<file path="config.mk">
export PLATFORM = asap7
export DESIGN_NAME = oam_dma_arbiter_flat
export DESIGN_NICKNAME = d
export VERILOG_FILES = /design/src/rtl/oam_dma_arbiter_pkg.sv /design/src/rtl/oam_dma_arbiter_if.sv /design/src/rtl/oam_dma_arbiter.sv /design/src/flat_wrapper.sv
export SDC_FILE = /design/constraint.sdc
export NUM_CORES = 1
export LEC_CHECK = 0
export ABC_AREA = 1
export BUFFER_PORTS_ARGS = -buffer_cell BUFx2_ASAP7_75t_R
export CAP_MARGIN = 30
export CORE_MARGIN = 1.5
export CORE_UTILIZATION = 57
export CORNER = BC
export CTS_CLUSTER_SIZE = 24
export DETAILED_ROUTE_END_ITERATION = 10
export PLACE_DENSITY = 0.94
export SLEW_MARGIN = 20
export SYNTH_ARGS = -nofsm -noshare
export SYNTH_HDL_FRONTEND = slang
export SYNTH_SLANG_ARGS = --single-unit
</file>
<file path="constraint.sdc">
# times in ps, capacitances in fF
create_clock -name clk -period 490 [get_ports clk]
set_input_delay 49 -clock clk [delete_from_list [all_inputs] [get_ports clk]]
set_output_delay 49 -clock clk [all_outputs]
set_load 1 [all_outputs]
</file>
<file path="src/rtl/oam_dma_arbiter_pkg.sv">
// Shared types and constants for the OAM DMA arbiter.
// Contents: DMA state enum, bus request payload struct, address/length
// defaults and the echo-RAM source page helper.
package oam_dma_arbiter_pkg;

  localparam int unsigned ADDR_W = 16;
  localparam int unsigned DATA_W = 8;
  localparam int unsigned IDX_W  = 8;

  localparam logic [ADDR_W-1:0] DMA_REG_ADDR     = 16'hFF46;
  localparam logic [ADDR_W-1:0] OAM_BASE_ADDR    = 16'hFE00;
  localparam int unsigned       DMA_LEN_DEFAULT  = 160;
  localparam logic [DATA_W-1:0] ECHO_OFS_DEFAULT = 8'h20;
  localparam logic [DATA_W-1:0] ECHO_PAGE_MIN    = 8'hE0;

  typedef enum logic [1:0] {
    DMA_IDLE,
    DMA_START,
    DMA_READ,
    DMA_WRITE
  } dma_state_t;

  // One sram access as driven onto the memory port.
  typedef struct packed {
    logic [ADDR_W-1:0] addr;
    logic [DATA_W-1:0] wdata;
    logic              re;
    logic              we;
  } mem_req_t;

  // Source pages at or above 0xE0 are echo RAM and alias down by ofs.
  function automatic logic [DATA_W-1:0] eff_src_hi(input logic [DATA_W-1:0] hi,
                                                   input logic [DATA_W-1:0] ofs);
    return (hi >= ECHO_PAGE_MIN) ? DATA_W'(hi - ofs) : hi;
  endfunction

endpackage

</file>
<file path="src/rtl/oam_dma_arbiter_if.sv">
// CPU-side and sram-side bus bundle around the OAM DMA arbiter.
// master: the arbiter (consumes CPU requests and sram read data,
//         drives CPU responses and the sram port).
// slave : the environment (datapath + sram).
interface oam_dma_arbiter_if;
  import oam_dma_arbiter_pkg::*;

  logic [ADDR_W-1:0] cpu_addr;
  logic [DATA_W-1:0] cpu_wdata;
  logic              cpu_re;
  logic              cpu_we;
  logic [DATA_W-1:0] cpu_rdata;
  logic              cpu_stall;

  logic [ADDR_W-1:0] mem_addr;
  logic [DATA_W-1:0] mem_wdata;
  logic              mem_re;
  logic              mem_we;
  logic [DATA_W-1:0] mem_rdata;

  modport master (
    input  cpu_addr, cpu_wdata, cpu_re, cpu_we, mem_rdata,
    output cpu_rdata, cpu_stall, mem_addr, mem_wdata, mem_re, mem_we
  );

  modport slave (
    output cpu_addr, cpu_wdata, cpu_re, cpu_we, mem_rdata,
    input  cpu_rdata, cpu_stall, mem_addr, mem_wdata, mem_re, mem_we
  );

endinterface

</file>
<file path="src/rtl/oam_dma_arbiter.sv">
// OAM DMA arbiter: owns the single sram port, passes CPU accesses through
// when idle and runs a DMA_LEN-byte copy from {src_hi,8'h00} into OAM
// after a write to DMA_REG, stalling CPU accesses while the copy runs.
// Ports:
//   clk        - system clock, rising edge
//   rst        - asynchronous active-low reset
//   bus        - CPU request/response and sram port (master modport)
//   dma_active - DMA currently owns the sram port
//   dma_src_hi - last value written to DMA_REG
module oam_dma_arbiter
  import oam_dma_arbiter_pkg::*;
#(
  parameter logic [ADDR_W-1:0] DMA_REG  = DMA_REG_ADDR,
  parameter logic [ADDR_W-1:0] OAM_BASE = OAM_BASE_ADDR,
  parameter int unsigned       DMA_LEN  = DMA_LEN_DEFAULT,
  parameter logic [DATA_W-1:0] ECHO_OFS = ECHO_OFS_DEFAULT
) (
  input  logic                clk,
  input  logic                rst,
  oam_dma_arbiter_if.master   bus,
  output logic                dma_active,
  output logic [DATA_W-1:0]   dma_src_hi
);

  localparam logic [IDX_W-1:0] LAST_IDX = IDX_W'(DMA_LEN - 1);

  dma_state_t        state, state_nxt;
  logic [IDX_W-1:0]  idx, idx_nxt;
  logic [DATA_W-1:0] src_hi;
  logic [DATA_W-1:0] dma_buf, dma_buf_nxt;

  logic              cpu_rd;
  logic              reg_hit;
  logic              reg_wr;
  logic              reg_rd;
  logic              cpu_req;
  mem_req_t          req;
  logic [DATA_W-1:0] rdata;
  logic              stall;
  logic              active;

  // State, byte index, source page and staging byte.
  always_ff @(posedge clk or negedge rst) begin
    if (!rst) begin
      state   <= DMA_IDLE;
      idx     <= '0;
      src_hi  <= '0;
      dma_buf <= '0;
    end else begin
      state   <= state_nxt;
      idx     <= idx_nxt;
      dma_buf <= dma_buf_nxt;
      if (reg_wr) src_hi <= bus.cpu_wdata;
    end
  end

  // Next state, DMA_REG decode and sram port mux.
  always_comb begin
    // Simultaneous read and write: the write wins.
    cpu_rd  = bus.cpu_re & ~bus.cpu_we;
    reg_hit = (bus.cpu_addr == DMA_REG);
    reg_wr  = bus.cpu_we & reg_hit;
    reg_rd  = cpu_rd & reg_hit;
    cpu_req = (bus.cpu_we | cpu_rd) & ~reg_hit;

    state_nxt   = state;
    idx_nxt     = idx;
    dma_buf_nxt = dma_buf;
    req.addr    = bus.cpu_addr;
    req.wdata   = bus.cpu_wdata;
    req.re      = cpu_rd & ~reg_hit;
    req.we      = bus.cpu_we & ~reg_hit;
    rdata       = bus.mem_rdata;
    stall       = 1'b0;
    active      = 1'b0;

    case (state)
      DMA_IDLE: ;
      DMA_START: begin
        state_nxt = DMA_READ;
        idx_nxt   = '0;
      end
      DMA_READ: begin
        active      = 1'b1;
        stall       = cpu_req;
        req.addr    = {eff_src_hi(src_hi, ECHO_OFS), idx};
        req.wdata   = '0;
        req.re      = 1'b1;
        req.we      = 1'b0;
        dma_buf_nxt = bus.mem_rdata;
        state_nxt   = DMA_WRITE;
      end
      DMA_WRITE: begin
        active    = 1'b1;
        stall     = cpu_req;
        req.addr  = OAM_BASE + ADDR_W'(idx);
        req.wdata = dma_buf;
        req.re    = 1'b0;
        req.we    = 1'b1;
        if (idx == LAST_IDX) begin
          state_nxt = DMA_IDLE;
          idx_nxt   = '0;
        end else begin
          state_nxt = DMA_READ;
          idx_nxt   = idx + IDX_W'(1);
        end
      end
      default: state_nxt = DMA_IDLE;
    endcase

    // A DMA_REG write from any state (re)starts the copy; the current
    // cycle's DMA access above still goes out on the port.
    if (reg_wr) begin
      state_nxt = DMA_START;
      idx_nxt   = '0;
    end

    if (stall)  rdata = '0;
    if (reg_rd) rdata = src_hi;

    // Keep the sram quiet while reset is held.
    if (!rst) begin
      req.re = 1'b0;
      req.we = 1'b0;
    end
  end

  assign bus.mem_addr  = req.addr;
  assign bus.mem_wdata = req.wdata;
  assign bus.mem_re    = req.re;
  assign bus.mem_we    = req.we;
  assign bus.cpu_rdata = rdata;
  assign bus.cpu_stall = stall;
  assign dma_active    = active;
  assign dma_src_hi    = src_hi;

endmodule

</file>
<file path="src/flat_wrapper.sv">
// flat-port wrapper written by rule: the top's interface ports become plain ports
module oam_dma_arbiter_flat import oam_dma_arbiter_pkg::*;
#(
  parameter logic [ADDR_W-1:0] DMA_REG  = DMA_REG_ADDR,
  parameter logic [ADDR_W-1:0] OAM_BASE = OAM_BASE_ADDR,
  parameter int unsigned       DMA_LEN  = DMA_LEN_DEFAULT,
  parameter logic [DATA_W-1:0] ECHO_OFS = ECHO_OFS_DEFAULT
)
  (clk, rst, dma_active, dma_src_hi, bus_cpu_addr, bus_cpu_wdata, bus_cpu_re, bus_cpu_we, bus_mem_rdata, bus_cpu_rdata, bus_cpu_stall, bus_mem_addr, bus_mem_wdata, bus_mem_re, bus_mem_we);
  oam_dma_arbiter_if bus_i ();
  input  logic clk;
  input  logic rst;
  output logic dma_active;
  output logic [DATA_W-1:0] dma_src_hi;
  input wire logic [$bits(bus_i.cpu_addr)-1:0] bus_cpu_addr;
  input wire logic [$bits(bus_i.cpu_wdata)-1:0] bus_cpu_wdata;
  input wire logic [$bits(bus_i.cpu_re)-1:0] bus_cpu_re;
  input wire logic [$bits(bus_i.cpu_we)-1:0] bus_cpu_we;
  input wire logic [$bits(bus_i.mem_rdata)-1:0] bus_mem_rdata;
  output wire logic [$bits(bus_i.cpu_rdata)-1:0] bus_cpu_rdata;
  output wire logic [$bits(bus_i.cpu_stall)-1:0] bus_cpu_stall;
  output wire logic [$bits(bus_i.mem_addr)-1:0] bus_mem_addr;
  output wire logic [$bits(bus_i.mem_wdata)-1:0] bus_mem_wdata;
  output wire logic [$bits(bus_i.mem_re)-1:0] bus_mem_re;
  output wire logic [$bits(bus_i.mem_we)-1:0] bus_mem_we;
  assign bus_i.cpu_addr = bus_cpu_addr;
  assign bus_i.cpu_wdata = bus_cpu_wdata;
  assign bus_i.cpu_re = bus_cpu_re;
  assign bus_i.cpu_we = bus_cpu_we;
  assign bus_i.mem_rdata = bus_mem_rdata;
  assign bus_cpu_rdata = bus_i.cpu_rdata;
  assign bus_cpu_stall = bus_i.cpu_stall;
  assign bus_mem_addr = bus_i.mem_addr;
  assign bus_mem_wdata = bus_i.mem_wdata;
  assign bus_mem_re = bus_i.mem_re;
  assign bus_mem_we = bus_i.mem_we;
  oam_dma_arbiter #(.DMA_REG(DMA_REG), .OAM_BASE(OAM_BASE), .DMA_LEN(DMA_LEN), .ECHO_OFS(ECHO_OFS)) u_core (.clk(clk), .rst(rst), .bus(bus_i), .dma_active(dma_active), .dma_src_hi(dma_src_hi));
endmodule
</file>
==> flow_summary.yaml, run 1 <==
logic_synthesis:
  synthFlopType: "DFFASRHQNx1"
  yosys.cell_count.top_type: "NAND2x1"
  async_reset_ff_share_pct: 100.0
  yosys-top-cells-area: "DFFASRHQNx1, NAND2x1, OAI21x1"
  yosysTopAreaCellShare_pct: 31.20
  synth_top_area_cell: "DFFASRHQNx1"
  yosys_warnings: 1
  synth-seq-cells: 26
  synth_common_cells: "NAND2x1, INVx1, DFFASRHQNx1, NOR2x1, OAI21x1"
  synth_area_per_cell_um2: 0.1279
  netlist_area_um2: 31.60
  synth-seq-area-share_pct: 31.20
  ys_types: 29
  syn_inst: 247
grt:
  gr-total-overflow: 0
  grt_pass1_wl_um: 1245
  grt_max_degree: 28
  grt_use_total_pct: 8.809
  grt_pass1_vias: 2516
routing:
  detail-route-antenna-nets: 0
  routedWlPerCell_um: 1.955
  postRouteWirelength_um: 784
  m3_length_um: 378
  dr_wl_m4_um: 98
  routedLengthm2_um: 263
  via_count: 2573
  drt_pass1_iterations: 4
  drt-initial-drc-count: 24
  vias_per_cell: 6.416
  drc_errors: 0
critical_path:
  startpoint_type: "flip-flop"
  worstPathRequired_ps: 441
  rrSetupSlack_ps: 254
  end_kind: "output port"
  worstPathArrival_ps: 306
  reg2reg_from: "u_core.state[1]"
  cp_max_fo: 22
  regToRegEndpoint: "u_core.idx[5]"
  reg2regPathDepth: 5
  path_class: "flip-flop to output port"
timing:
  period_needed_ps: 355.2
  setup_viol: 0
  layout_worst_path_cycle_share_pct: 72.49
  skew_ps: 3.561
  final_hold_viol_count: 0
  tightest_slew_ps: 142.7
  drv_slew: 0
  finalSetupTns_ps: 0
  rsz0062_at_grt: "no"
  fmax_mhz: 2815
  timing.slew.headroom_pct: 55.41
finish:
  final_area_um2: 39.61
  postLayoutCoreUtil_pct: 73.45
  drive_gt1_share_pct: 33.14
  fill_cells: 279
  diodes: 0
  final_cell_count_no_fill: 401
  area_delta_synth_final_pct: 25.38
  nNetsFinal: 384
power:
  seqPwrFrac_pct: 39.9
  swShare_pct: 38.71
  finalPower_w: 0.0001935
  clkPwrFrac_pct: 22.3
  p_switching_w: 0.00007492
  power.density_mw_per_mm2: 4885
  leakagePower_nw: 21.12
  cell_internal_pwr_w: 0.0001186
  ir_drop_v: 0.001301
  p_comb_share_pct: 37.9
cts:
  cts-root-buf: "BUFx2"
  clkSinkCount: 26
  cts_resized: 0
  cts_setup_buffers: 0
  cts_inserted_buffers: 3
  hold_buffers: 0
  insertion_delay_ps: 38
  tritoncts: "done"
  clk_pin_slew_ps: 35
  clockBufferDepth: 2
  cts_max_level: 1
placement:
  port-buffer-count: 79
  placed_cell_area_um2: 39.22
  place_inst: 397
  place_congestion: 0.5726
  hpwl_um: 643.3
floorplan:
  die_area_um2: 109.1
  die_x_um: 10.45
  rows: 27
  floorplan.initialDensity_pct: 58.58
  chipHeight_um: 10.45
  core_um2: 53.93
  io_pins: 80
status:
  status: "finished, final reports clean"
hold_path:
  hp-class: "input pin to asynchronous set/reset pin"
job:
  maxCapViolCount: 0
-- registers in the layout, summed over array words and instances (netlist names) --
| register | count |
|---|---|
| u_core.state | 2 |
| u_core.dma_buf | 8 |
| u_core.dma_src_hi | 8 |
| u_core.idx | 8 |
-- metal layers --
metal	global-route usage (%)	up-vias	share of wire, %
M1	-	969	-
M7	0	-	0
M4	3.614	45	13
M6	0	0	0
M5	3.285	0	5.5
M2	17.94	1363	34
M3	18.03	196	48
-- stage by stage --
stage	hold slack, ps	setup WS (ps)
5_1_grt	18.12	124.7
3_5_place_dp	50.34	180.3
2_1_floorplan	32.10	290.6
6_report	17.42	134.8
4_1_cts	21.35	135.1
3_3_place_gp	49.92	187.9
-- cells by family (layout without fill, tap and decap cells) --
| kind of cell | after synthesis | count (layout) | share of synthesized area, % |
|---|---|---|---|
| xor gates and xnor gates | 6 | 6 | 3.046 |
| other | 1 | 26 | 0.1384 |
| DFF | 26 | 26 | 31.20 |
| and+or+nand+nor | 101 | 101 | 33.23 |
| buffers and inverters | 48 | 123 | 8.399 |
| AOI/OAI and AO/OA | 65 | 65 | 24.00 |
-- final cells by class --
type	instances	area, µm²	area share [%]
clock buffer	4	0.3937	0.9937
inverter	40	1.852	4.674
multi-input combinational	172	19.04	48.07
sequential	26	9.856	24.88
tap	54	1.575	3.975
tie	26	1.137	2.871
timing repair buffer	79	5.759	14.54
-- placed cells by master, fill, tap and decap left out, types with 2 or more instances in the layout --
| cell type | instances |
|---|---|
| XOR2x2 | 5 |
| NAND2x2 | 5 |
| AOI21x1 | 4 |
| INVx2 | 7 |
| INVx1 | 33 |
| OA22x2 | 6 |
| AND3x1 | 2 |
| TIEHIx1 | 26 |
| NOR2x2 | 4 |
| BUFx2 | 82 |
| DFFASRHQNx1 | 26 |
| OAI21x1 | 26 |
| NOR3x1 | 3 |
| NAND3x1 | 9 |
| AO21x1 | 17 |
| AND2x2 | 2 |
| OAI22x1 | 8 |
| NAND2x1 | 45 |
| AND4x1 | 3 |
| NOR2x1 | 26 |
-- critical path: stages (launching register included) --
cell	delay, ps
DFFASRHQNx1	103
INVx2	58
OAI21x1	16
INVx1	12
OAI21x1	30
NAND2x1	20
OAI21x1	9
BUFx2	16
-- worst max-delay path by stage --
stage	start	endpoint	slack, ps
after floorplan	bus_cpu_we	bus_cpu_rdata[0]	291
after global placement	u_core.state[1]	bus_cpu_rdata[6]	188
after detailed placement	u_core.state[1]	bus_cpu_rdata[0]	180
after CTS	u_core.state[1]	bus_cpu_rdata[0]	135
after global routing	u_core.state[1]	bus_cpu_rdata[4]	125
final	u_core.state[1]	bus_cpu_rdata[0]	135
-- power groups by stage --
stage | Sequential [W] | Clock (W) | Combinational (W)
final | 0.0000771 | 0.0000431 | 0.0000733
after global routing | 0.0000776 | 0.0000446 | 0.0000767
after CTS | 0.0000770 | 0.0000430 | 0.0000732
after detailed placement | 0.0000788 | 0 | 0.0000730
after global placement | 0.0000788 | 0 | 0.0000714
after floorplan | 0.0000774 | 0 | 0.0000504
No activity file was read; power rests on OpenSTA's default activity.
==> run 2, diff against run 1 <==
--- a/config.mk
+++ b/config.mk
@@ -9,11 +9,11 @@
 export BUFFER_PORTS_ARGS = -buffer_cell BUFx2_ASAP7_75t_R
 export CAP_MARGIN = 30
 export CORE_MARGIN = 1.5
-export CORE_UTILIZATION = 57
+export CORE_UTILIZATION = 53
 export CORNER = BC
 export CTS_CLUSTER_SIZE = 24
 export DETAILED_ROUTE_END_ITERATION = 10
-export PLACE_DENSITY = 0.94
+export PLACE_DENSITY = 0.89
 export SLEW_MARGIN = 20
 export SYNTH_ARGS = -nofsm -noshare
 export SYNTH_HDL_FRONTEND = slang
==> constraint.sdc (replaced) <==
# times in ps, capacitances in fF
create_clock -name clk -period 340 [get_ports clk]
set_input_delay 34 -clock clk [delete_from_list [all_inputs] [get_ports clk]]
set_output_delay 34 -clock clk [all_outputs]
set_load 1 [all_outputs]
==> run 2 against run 1 <==
Net effect:
- the flow now finishes with violations (hold timing)
- non-clock buffer count is 1 higher
- combinational power rose by 43%
- sequential share of layout area down 0.091 points
- via count decreased by 0.16%
- clock-buffer cell count unchanged
- utilization down 4.9 points
- routed wire length rose by 0.51%
- flip-flop and latch count did not move
==> flow_summary.yaml, run 2 (synthesis results as in run 1) <==
status:
  status: "complete, but fails checks"
  violations: "hold timing"
timing:
  drv_slew: 0
  skew_ps: 3.501
  hold_ws_ps: -1.083
  setup_viol: 0
  finalSetupTns_ps: 0
  rsz0062_at_grt: "no"
  fmax_mhz: 3555
  tightest_slew_ps: 101.6
  layout_worst_path_cycle_share_pct: 82.73
  timing.slew.headroom_pct: 68.25
  period_needed_ps: 281.3
  final_hold_viol_count: 3
placement:
  place_congestion: 0.5833
  place_inst: 400
  port-buffer-count: 79
  hpwl_um: 631.1
routing:
  vias_per_cell: 6.359
  drt_pass1_iterations: 3
  detail-route-antenna-nets: 0
  postRouteWirelength_um: 788
  drt-initial-drc-count: 76
  drc_errors: 0
  routedWlPerCell_um: 1.950
  via_count: 2569
cts:
  clkSinkCount: 26
  clockBufferDepth: 2
  cts_resized: 0
  clk_pin_slew_ps: 34
  tritoncts: "done"
  hold_buffers: 0
  cts-root-buf: "BUFx2"
  insertion_delay_ps: 39
  cts_inserted_buffers: 3
  cts_setup_buffers: 0
  cts_max_level: 1
grt:
  grt_use_total_pct: 8.571
  grt_pass1_wl_um: 1242
  gr-total-overflow: 0
  grt_max_degree: 28
  grt_pass1_vias: 2474
finish:
  nNetsFinal: 385
  final_cell_mix: "BUFx2, NAND2x1, INVx1"
  fill_cells: 316
  regArea_um2: 9.856
  final_cell_count_no_fill: 404
  area_delta_synth_final_pct: 25.84
  postLayoutCoreUtil_pct: 68.59
  final_common_cell: "BUFx2"
  drive_gt1_share_pct: 33.33
  multi_input_area_um2: 19.04
  diodes: 0
critical_path:
  startpoint_type: "flip-flop"
  slowest_stage: "DFFASRHQNx1"
  slowest_delay_ps: 52
  path_class: "flip-flop to output port"
  crit_chain: "BUFx3 -> NOR2x2 -> INVx1 -> OA22x2 -> BUFx2"
  crit_buf_inv: 3
  worstPathRequired_ps: 306
  end_kind: "output port"
  critical_path.top_delay_family: "buffers and inverters"
  worstPathArrival_ps: 247
  cp_max_fo: 21
hold_path:
  hp-class: "input pin to asynchronous set/reset pin"
floorplan:
  rows: 28
  die_area_um2: 114.9
  chipHeight_um: 10.72
  floorplan.initialDensity_pct: 54.50
  io_pins: 80
  die_x_um: 10.72
  core_um2: 57.97
power:
  leakagePower_nw: 21.22
  ir_drop_v: 0.002022
  finalPower_w: 0.0002779
  power.density_mw_per_mm2: 6991
job:
  maxCapViolCount: 0
[run 2: area by class of cell]
type                            count  share of cell area [%]
Clock buffer                        4                  0.9901
Inverter                           40                   4.657
Multi-Input combinational cell    172                   47.89
Sequential cell                    26                   24.79
Tap cell                           56                   4.107
Tie cell                           26                   2.860
Timing Repair Buffer               80                   14.70
[run 2: per-stage QoR]
stage / area, µm² / worst slack (ps) / hold slack (ps)
floorplan: 32.69 / 166.5 / 17.10
global placement: 39.37 / 112.4 / 49.43
detailed placement: 39.37 / 108.3 / 50.06
CTS: 39.76 / 62.28 / 5.572
global route: 39.76 / 50.58 / 1.249
finish: 39.76 / 58.73 / -1.083
[run 2: layer usage]
metal / track usage (%) / vias to the layer above / routed length, µm
M1: - / 971 / -
M2: 17.86 / 1331 / 262
M3: 17.20 / 218 / 372
M4: 3.981 / 47 / 116
M5: 2.822 / 2 / 36
M6: 0 / 0 / 0
M7: 0 / - / 0
[run 2: final timing paths]
kind                                              to  cells past startpoint              from  slack (ps)
min in group clk                u_core.dma_src_hi[3]                      3  bus_cpu_wdata[3]           6
max in group asynchronous              u_core.idx[4]                      1               rst         310
worst max-delay path                bus_mem_addr[13]                      5   u_core.state[1]          59
worst min-delay path                   u_core.idx[6]                      1               rst          -1
worst min register to register         u_core.idx[0]                      1     u_core.idx[0]          51
worst max register to register         u_core.idx[4]                      6   u_core.state[1]         142
[run 2: power by group]
group	internal (W)	switching, W	total [W]
Sequential	0.0000958	0.0000148	0.000111
Combinational	0.0000497	0.0000551	0.000105
Clock	0.0000254	0.0000370	0.0000625
==> run 3, diff against run 2 <==
--- a/config.mk
+++ b/config.mk
@@ -5,15 +5,15 @@
 export SDC_FILE = /design/constraint.sdc
 export NUM_CORES = 1
 export LEC_CHECK = 0
-export ABC_AREA = 1
+export ABC_AREA = 0
 export BUFFER_PORTS_ARGS = -buffer_cell BUFx2_ASAP7_75t_R
 export CAP_MARGIN = 30
 export CORE_MARGIN = 1.5
-export CORE_UTILIZATION = 53
+export CORE_UTILIZATION = 46
 export CORNER = BC
 export CTS_CLUSTER_SIZE = 24
 export DETAILED_ROUTE_END_ITERATION = 10
-export PLACE_DENSITY = 0.89
+export PLACE_DENSITY = 0.84
 export SLEW_MARGIN = 20
 export SYNTH_ARGS = -nofsm -noshare
 export SYNTH_HDL_FRONTEND = slang
==> constraint.sdc (replaced) <==
# times in ps, capacitances in fF
create_clock -name clk -period 255 [get_ports clk]
set_input_delay 25.5 -clock clk [delete_from_list [all_inputs] [get_ports clk]]
set_output_delay 25.5 -clock clk [all_outputs]
set_load 1 [all_outputs]
==> run 3 against run 2 <==
Net effect:
- sequential power increased by 33%
- setup slack lost 50 ps
- hold slack better by 7.1 ps
- total power is 24% higher
- routed wire length rose by 0.38%
- final area decreased by 5.9%
- combinational power is 9% higher
- clock power rose by 32%
- die area increased by 1.6%
- sequential share of layout area is 1.6 points higher
- the flow now finishes without violations
- largest cell class unchanged
==> flow_summary.yaml, run 3 <==
status:
  status: "finished, final reports clean"
logic_synthesis:
  async_reset_ff_share_pct: 100.0
  synthFlopType: "DFFASRHQNx1"
  yosys-top-cells-area: "DFFASRHQNx1, AO22x1, AO21x1"
  netlist_area_um2: 28.04
  synth-seq-area-share_pct: 35.15
  yosys_warnings: 1
  synth_area_per_cell_um2: 0.1230
  yosys.cell_count.top_type: "INVx1"
  syn_inst: 228
  yosysTopAreaCellShare_pct: 35.15
  synth_top_area_cell: "DFFASRHQNx1"
  ys_types: 26
  synth_common_cells: "INVx1, AO21x1, DFFASRHQNx1"
  synth-seq-cells: 26
floorplan:
  core_um2: 58.79
  die_x_um: 10.81
  die_area_um2: 116.8
  chipHeight_um: 10.81
  floorplan.initialDensity_pct: 47.69
  rows: 28
  io_pins: 80
finish:
  final_cell_count_no_fill: 398
  final_cell_mix: "BUFx2, INVx1, AO21x1, DFFASRHQNx1, TIEHIx1"
  final_area_um2: 37.40
  drive_gt1_share_pct: 40.64
  nNetsFinal: 379
  area_delta_synth_final_pct: 33.39
  diodes: 0
  final_common_cell: "BUFx2"
  fill_cells: 336
cts:
  cts_setup_buffers: 0
  clk_pin_slew_ps: 34
  clkSinkCount: 26
  clockBufferDepth: 2
  tritoncts: "done"
  cts-root-buf: "BUFx2"
  insertion_delay_ps: 38
  cts_inserted_buffers: 3
  cts_max_level: 1
routing:
  via_count: 2727
  postRouteWirelength_um: 791
  drc_errors: 0
  vias_per_cell: 6.852
  drt-initial-drc-count: 27
  drt_pass1_iterations: 4
  detail-route-antenna-nets: 0
  routedWlPerCell_um: 1.987
power:
  ir_drop_v: 0.002242
  leakagePower_nw: 21.01
  seqPwrFrac_pct: 43.0
  cell_internal_pwr_w: 0.0002224
  power.density_mw_per_mm2: 9218
  swShare_pct: 35.47
  p_comb_share_pct: 33.1
  p_switching_w: 0.0001223
  clkPwrFrac_pct: 23.9
critical_path:
  worstPathRequired_ps: 230
  end_kind: "output port"
  cp_max_fo: 16
  crit_chain: "INVx1 -> OR3x1 -> OA21x2 -> BUFx2"
  worstPathArrival_ps: 220
  slowest_stage: "DFFASRHQNx1"
  startpoint_type: "flip-flop"
  slowest_delay_ps: 72
  reg2regPathDepth: 5
  path_class: "flip-flop to output port"
timing:
  rsz0062_at_grt: "no"
  fmax_mhz: 4066
  skew_ps: 3.140
  finalSetupTns_ps: 0
  hold_ws_ps: 5.987
  layout_worst_path_cycle_share_pct: 96.44
  timing.slew.headroom_pct: 70.95
  setup_viol: 0
  tightest_slew_ps: 92.96
  drv_slew: 0
  final_hold_viol_count: 0
  period_needed_ps: 245.9
  setup_slack_ps: 9.071
grt:
  grt_use_total_pct: 8.345
  grt_util_m2_pct: 16.59
  grtUsagem3_pct: 17.04
  grt_max_degree: 29
  grt_pass1_wl_um: 1239
  grt.busiest_layer: "M3"
  grt_pass1_vias: 2704
  gr-total-overflow: 0
  grt_util_m4_pct: 2.906
placement:
  place_congestion: 0.5707
  placed_cell_area_um2: 35.84
  dp_slack_ps: 44.37
  place_inst: 378
  hpwl_um: 612.3
  port-buffer-count: 79
job:
  maxCapViolCount: 0
hold_path:
  hp-class: "input pin to asynchronous set/reset pin"
[run 3: metrics by stage]
stage	power [W]	utilization (%)
floorplan	0.0002159	-
global placement	0.0002583	60.96
detailed placement	0.0002604	60.96
CTS	0.0003448	63.62
global route	0.0003552	63.62
finish	0.0003447	63.62
[run 3: repair_timing]
action                    CTS  global route
hold endpoints to repair   30             0
hold buffers               16             0
resized for setup           0             0
[run 3: power by group through the flow]
stage / registers (W) / clock network, W / logic [W]
floorplan: 0.000149 / 0 / 0.0000670
global placement: 0.000151 / 0 / 0.000107
detailed placement: 0.000152 / 0 / 0.000109
CTS: 0.000148 / 0.0000821 / 0.000115
global route: 0.000149 / 0.0000854 / 0.000120
finish: 0.000148 / 0.0000824 / 0.000114
[run 3: layout make-up]
type	count	area (µm²)	share of cell area, %
clock buffers	4	0.3937	1.053
repair buffers	100	7.421	19.84
well taps	56	1.633	4.366
flip-flops and latches	26	9.856	26.35
multi-input cells	154	15.56	41.60
tie cells	26	1.137	3.041
inverters	32	1.400	3.743
[run 3: worst paths after layout]
path                                    from                   end  slack (ps)
max in group asynchronous                rst     u_core.dma_buf[6]         226
min in group clk            bus_cpu_wdata[2]  u_core.dma_src_hi[2]           9
setup / recovery             u_core.state[0]      bus_mem_addr[10]           9
hold / removal                           rst         u_core.idx[3]           6
setup reg to reg               u_core.idx[0]         u_core.idx[7]          45
hold reg to reg            u_core.dma_buf[6]     u_core.dma_buf[6]          50
[run 3: cells by family (layout without fill, tap and decap cells)]
family	count (synthesis)	after routing	synth area share, %
AO/OA/AOI/OAI	79	79	30.68
buffers and inverters	47	136	9.204
flip-flops	26	26	35.15
other	1	26	0.1560
AND/OR/NAND/NOR	75	75	24.80
[run 3: metal layers]
metal	routed length, µm	share of wire [%]
M2	248	31
M3	368	47
M4	103	13
M5	70	8.8
M6	0	0
M7	0	0
[run 3: worst max-delay path: cells and delay by family, from the launching register on]
family,cells,cell delay [ps]
compound gates,1,16
buf+inv,2,69
flops,1,72
simple gates,1,22
